**config.mk**
```make
export PLATFORM = asap7
export DESIGN_NAME = data_memory_responder
export DESIGN_NICKNAME = d
export VERILOG_FILES = /design/src/rtl/data_memory_responder.sv
export SDC_FILE = /design/constraint.sdc
export NUM_CORES = 2
export LEC_CHECK = 0
export BUFFER_PORTS_ARGS = -buffer_cell BUFx2_ASAP7_75t_R
export CELL_PAD_IN_SITES_DETAIL_PLACEMENT = 0
export CELL_PAD_IN_SITES_GLOBAL_PLACEMENT = 1
export CORE_ASPECT_RATIO = 0.7
export CORE_MARGIN = 3
export CORE_UTILIZATION = 35
export CORNER = WC
export CTS_CLUSTER_SIZE = 24
export DETAILED_ROUTE_END_ITERATION = 12
export GPL_ROUTABILITY_DRIVEN = 0
export PLACE_DENSITY = 0.59
export SKIP_CTS_REPAIR_TIMING = 1
export SLEW_MARGIN = 15
export SYNTH_ARGS = -nofsm -noshare
export SYNTH_HDL_FRONTEND = slang
export SYNTH_SLANG_ARGS = --single-unit
```
**constraint.sdc**
```tcl
# times in ps, capacitances in fF
create_clock -name clk -period 1280 [get_ports clk]
set_input_delay 64 -clock clk [delete_from_list [all_inputs] [get_ports clk]]
set_output_delay 64 -clock clk [all_outputs]
set_load 1 [all_outputs]
```
**src/rtl/data_memory_responder.sv**
```systemverilog
// Word-addressed data memory with a fixed-latency request/acknowledge handshake.
// One access is in flight at a time; every output comes straight from a flop.
module data_memory_responder #(
    parameter int DEPTH_LOG2 = 8,
    parameter int LATENCY    = 2
) (
    input  logic        clk,
    input  logic        RST_N,
    input  logic [15:0] DMADDR,
    input  logic        DMREQ,
    input  logic        DMWR,
    input  logic [15:0] DMDIN,
    output logic [15:0] DMDOUT,
    output logic        DMACK,
    output logic        DMBUSY,
    output logic        DMERR
);

    localparam logic [1:0] ST_IDLE = 2'd0;
    localparam logic [1:0] ST_WAIT = 2'd1;
    localparam logic [1:0] ST_RESP = 2'd2;

    localparam logic [3:0] CNT_LOAD = 4'(LATENCY - 1);

    logic [1:0]  state_q, state_d;
    logic [3:0]  cnt_q, cnt_d;
    logic [15:0] addr_q, addr_d;
    logic        wr_q, wr_d;
    logic [15:0] din_q, din_d;
    logic [15:0] dout_q, dout_d;
    logic        ack_q, ack_d;
    logic        busy_q, busy_d;
    logic        err_q, err_d;

    logic [15:0] mem [2**DEPTH_LOG2];

    logic [DEPTH_LOG2-1:0] idx;
    logic                  oor;
    logic                  do_access;
    logic [15:0]           rd_word;

    // Only the low address bits index the array; any high bit set is an error.
    assign idx       = addr_q[DEPTH_LOG2-1:0];
    assign oor       = (addr_q >> DEPTH_LOG2) != 16'd0;
    assign do_access = (state_q == ST_WAIT) && (cnt_q == 4'd0);
    assign rd_word   = mem[idx];

    always_comb begin
        state_d = state_q;
        cnt_d   = cnt_q;
        addr_d  = addr_q;
        wr_d    = wr_q;
        din_d   = din_q;
        dout_d  = dout_q;
        ack_d   = ack_q;
        busy_d  = busy_q;
        err_d   = err_q;
        case (state_q)
            ST_IDLE: begin
                if (DMREQ) begin
                    addr_d  = DMADDR;
                    wr_d    = DMWR;
                    din_d   = DMDIN;
                    cnt_d   = CNT_LOAD;
                    busy_d  = 1'b1;
                    state_d = ST_WAIT;
                end
            end
            ST_WAIT: begin
                if (cnt_q != 4'd0) begin
                    cnt_d = cnt_q - 4'd1;
                end else begin
                    state_d = ST_RESP;
                    ack_d   = 1'b1;
                    err_d   = oor;
                    if (oor) begin
                        dout_d = 16'h0000;
                    end else if (!wr_q) begin
                        dout_d = rd_word;
                    end
                end
            end
            ST_RESP: begin
                state_d = ST_IDLE;
                ack_d   = 1'b0;
                err_d   = 1'b0;
                busy_d  = 1'b0;
            end
            default: begin
                state_d = ST_IDLE;
                ack_d   = 1'b0;
                err_d   = 1'b0;
                busy_d  = 1'b0;
            end
        endcase
    end

    always_ff @(posedge clk) begin
        if (!RST_N) begin
            state_q <= ST_IDLE;
            cnt_q   <= 4'd0;
            addr_q  <= 16'h0000;
            wr_q    <= 1'b0;
            din_q   <= 16'h0000;
            dout_q  <= 16'h0000;
            ack_q   <= 1'b0;
            busy_q  <= 1'b0;
            err_q   <= 1'b0;
        end else begin
            state_q <= state_d;
            cnt_q   <= cnt_d;
            addr_q  <= addr_d;
            wr_q    <= wr_d;
            din_q   <= din_d;
            dout_q  <= dout_d;
            ack_q   <= ack_d;
            busy_q  <= busy_d;
            err_q   <= err_d;
        end
    end

    // Array has no reset; a reset during WAIT suppresses the pending write.
    always_ff @(posedge clk) begin
        if (RST_N && do_access && wr_q && !oor) begin
            mem[idx] <= din_q;
        end
    end

    assign DMDOUT = dout_q;
    assign DMACK  = ack_q;
    assign DMBUSY = busy_q;
    assign DMERR  = err_q;

endmodule

```
# [After elaboration in Yosys (flattened, before gate mapping)]
# Memory sizes are Yosys's and may differ from the RTL's. A register that Yosys moved wholly into a read port is not among the register bits.
# Index checks and enable logic that the tools add are counted.
[classes] eq_ne=5 reduce_logical=16 add_sub_neg=1 bitwise_logic=3 mux=18
[ops] cell="$mux 16" n=2
[ops] cell="$mux 8" n=2
[ops] cell="$reduce_bool 16->1" n=1
[ops] cell="$mux 4" n=2
[ops] cell="$pmux 4 s2" n=1
[ops] cell="$reduce_and 2->1" n=4
[ops] cell="$pmux 1 s2" n=3
[ops] cell="$reduce_and 3->1" n=2
[ops] cell="$mux 1" n=5
[ops] cell="$logic_and 1x1->1" n=4
[ops] cell="$logic_not 4->1" n=1
[ops] cell="$mux 2" n=2
[ops] cell="$ne 2x1->1 const B" n=2
[ops] cell="$ne 2x2->1 const B" n=2
[ops] cell="$pmux 2 s2" n=1
[ops] cell="$reduce_bool 4->1" n=1
[ops] cell="$sub 4x1->4 const B" n=1
[ops] cell="$not 1->1" n=3
[ops] cell="$eq 2x1->1 const B" n=1
[ops] cell="$logic_not 2->1" n=1
[ops] cell="$reduce_bool 2->1" n=1
[ops] cell="$logic_not 1->1" n=1
[word_totals] out_inout_bits=19 ramBits=4096 inputBits=36 elab_cells=53 register_bits=58 n_memories=1
[mem_list] memory="mem" depth=256 word_bits=16 read_ports=1 rd_clocked_by_memory_dff=1 write_ports=1 line_no="35" rtl="logic [15:0] mem [2**DEPTH_LOG2];"

# [Longest topological paths before layout]
[depth] depth_word=7 mapped_depth=13 ltp_nobuf=8

# [Worst setup path before layout]
# No wires, ideal clock.
[synth_path] path_type="reg2reg" from="reg cnt_q[0]" to="mem mem[12][1]" n_path_buf=4 required_time_ps=1251.7 slack_ps=682.9 period_less_slack_ps=597.1 arrival_time_ps=568.8 path_stages_with_launch=12 cell_sequence="DFFHQNx1 -> AND4x1 -> AND3x2 -> AND4x2 -> AND3x1 -> BUFx6f -> AND3x1 -> BUFx6f -> BUFx12f -> AND2x2 -> BUFx3 -> OA21x2"
[synth_via] elab_chain_len=7
[synth_lines] item="start: declaration" line_no="26" rtl="logic [3:0] cnt_q, cnt_d;"
[synth_lines] item="start signal: assignment" line_no="111" rtl="cnt_q <= cnt_d;"
[synth_lines] item="$logic_not 4->1" line_no="45" rtl="assign do_access = (state_q == ST_WAIT) && (cnt_q == 4'd0);"
[synth_lines] item="$logic_and 1x1->1" line_no="45"
[synth_lines] item="$logic_and 1x1->1 (3 in series)" line_no="124" rtl="if (RST_N && do_access && wr_q && !oor) begin"
[synth_lines] item="$mux 1" line_no="124"
[synth_lines] item="$mux 1 (not written as such)" line_no="125" rtl="mem[idx] <= din_q;"
[synth_lines] item="end: declaration" line_no="35"
# Every way passes these cells.

==> reports/qor.txt <==
Register area share after synthesis: 0.419
Peak VDD IR: 1.82 mV
Slew headroom: 0.0384
WL/cell: 4.31 um
DP Area: 2840 um^2
Most frequent cells in the layout: DFFHQNx1, AND2x2, AOI21x1
Hold Crit Start: DMREQ
Longest Clk Path Bufs: 4
Core ar.: 8210 um^2
Fin Setup TNS: 0 ps
Final Skew: 29.2 ps
Antenna Nets Post-Route: 0
CP Max Fanout: 54
Critical path, cell by cell: INVx11 > BUFx24 > BUFx24 > BUFx5 > OA211x2 > OR3x1 > AO21x1 > AO221x1 > OA211x2 > OR3x1 > AO32x1
Post-Route Utilization: 0.364
Vias in the first global route: 163,000
CP peak stage delay: 204 ps
Die area: 9420 um^2
WP data required: 1467 ps
GRT Total Usage: 0.114
# IOs: 55
Fin. Hold Viols: 0
Final worst-path cycle share: 0.829
Mapped cell area: 2900 um^2
Hold worst-path end: cnt_q[3]
Overflow after GRT: 0
First-pass iteration count of the detailed router: 6
Max Freq: 0.942 GHz
Fraction of registers with async set/reset: 0
Post-route cell area: 2990 um^2
Clock Sinks: 4,162
Total Power: 0.00675 W
Die height: 82.1 um
R2R depth: 11
Critical Path End Type: flop
Syn nets: 21,400
Status: finished clean
Number of max-cap violations: 0
HP Class: input pin to flop
Port-buffer cells: 54
Mapped Cells: 21,400
Flop2flop setup slack: 219 ps
Ys Warns: 1
R2R Path End: DMDOUT[7]
Commonest non-fill, non-tap cell in the layout: DFFHQNx1
Vias: 201,000
DRT iter0 DRCs: 4,132
DP HPWL: 61.4 mm
Pwr Density: 2260 nW/um^2
Hold WS: 15.5 ps
CP bufs+invs: 4
CTS buffer count: 228
Area Overhead vs Synth: 3.18%
Clock root buffer master: BUFx24
Reg clk slew, reported paths: 24 ps
Die Wd: 115 um
Global-route wire length before repair: 126 mm
Unrepaired setup endpoints after global routing: no
Nature of the critical path startpoint: flop
Worst slew pin tran: 308 ps
Clock Latency Late Sink: 210 ps
Syn Area/Cell: 0.136 um^2
Yosys cell types: 46
Slew Viols, Final: 0
Hold Path Stages: 4
Main synth FF type: DFFHQNx1
Diode count: 0
DRC violations left: 0
Final setup vio count: 0
Largest net degree at the start of global routing: 71
Crit Path Class: flop to flop
Post-layout minimum cycle time: 1061 ps
Post-layout net count: 20,500
Row cnt: 280
CTS tree: done
Critical path's slowest cell: DFFHQNx3
Via density: 9.21
Worst path top cell family by delay: buffers and inverters
H-tree depth: 4
Flops & latches, synth: 4,162
Share of cells above drive strength 1: 0.402
Final wirelength: 93.9 mm
Starting Density: 0.353
Critical path data arrival time: 1248 ps
LEAKAGE: 43,200 nW
cells in the mapped netlist (37+ instances only):
cell / instances / area [um^2]
NAND2x2: 39 / 5.69
OA33x2: 150 / 21.9
AO221x1: 59 / 8.60
OR4x1: 173 / 17.7
AOI211x1: 398 / 69.6
NAND2x1: 2123 / 186
AND2x4: 141 / 20.6
INVx1: 789 / 34.5
BUFx4f: 37 / 4.32
AO21x1: 638 / 55.8
OAI21x1: 262 / 30.6
OA21x2: 754 / 77.0
AND3x1: 259 / 22.7
DFFHQNx1: 4162 / 1210
BUFx2: 1603 / 117
AO33x2: 94 / 13.7
BUFx3: 326 / 28.5
AOI21x1: 3367 / 393
OR3x1: 51 / 4.46
OR2x2: 597 / 52.2
AND2x2: 3848 / 337
OA211x2: 1238 / 144
worst max-delay path by stage:
stage | cells after the start | endpoint
CTS | 11 | DMDOUT[7]
global route | 11 | DMDOUT[7]
finish | 11 | DMDOUT[7]
detailed placement | 11 | DMDOUT[7]
floorplan | 11 | mem[12][1]
global placement | 9 | DMDOUT[7]
stage by stage:
| stage | instances | setup WS (ps) |
|---|---|---|
| 6_report | 21800 | 219 |
| 5_1_grt | 21800 | 226 |
| 4_1_cts | 21600 | 281 |
| 3_5_place_dp | 21200 | 295 |
| 3_3_place_gp | 21100 | 295 |
| 2_1_floorplan | 21400 | 683 |
cell families after synthesis:
kind of cell	count (synthesis)	share of synthesized area
AOI/OAI and AO/OA	7109	0.290
buffers and inverters	2803	0.0665
DFF	4162	0.419
and+or+nand+nor	7276	0.225
flip-flops by register name, summed over array words and instances, names as in the netlist, named ones only:
register and count:
DMACK 1, DMBUSY 1, DMDOUT 16, DMERR 1, addr_q 16, cnt_q 4, din_q 16, mem 4096
state_q 2, wr_q 1
report_power, final:
| part | internal (W) | switching, W | total, W |
|---|---|---|---|
| clock network | 0.00168 | 0.00113 | 0.00281 |
| registers | 0.00304 | 0.0000202 | 0.00307 |
| logic | 0.000274 | 0.000558 | 0.000860 |
| total | 0.00499 | 0.00171 | 0.00675 |
area by class of cell:
class,instances,area (um^2)
repair buffers,913,88.1
clock inverters,38,6.60
fillers,37300,5230
flip-flops and latches,4162,1210
clock buffers,367,122
inverters,792,35.0
multi-input cells,14400,1490
well taps,1124,32.8
worst min-delay path: stages:
cell,delay [ps]
BUFx2,21
INVx1,10
OR3x1,92
AND4x1,48
metal layers:
layer / GRT usage / vias up / wire length (um)
M4: 0.0441 / 693 / 10700
M2: 0.302 / 119000 / 42100
M7: 0 / - / 0
M1: - / 70300 / -
M5: 0.00827 / 16 / 1060
M3: 0.202 / 11100 / 39900
M6: 0.000813 / 0 / 42
Note: power is estimated with default switching activity, not from simulation.
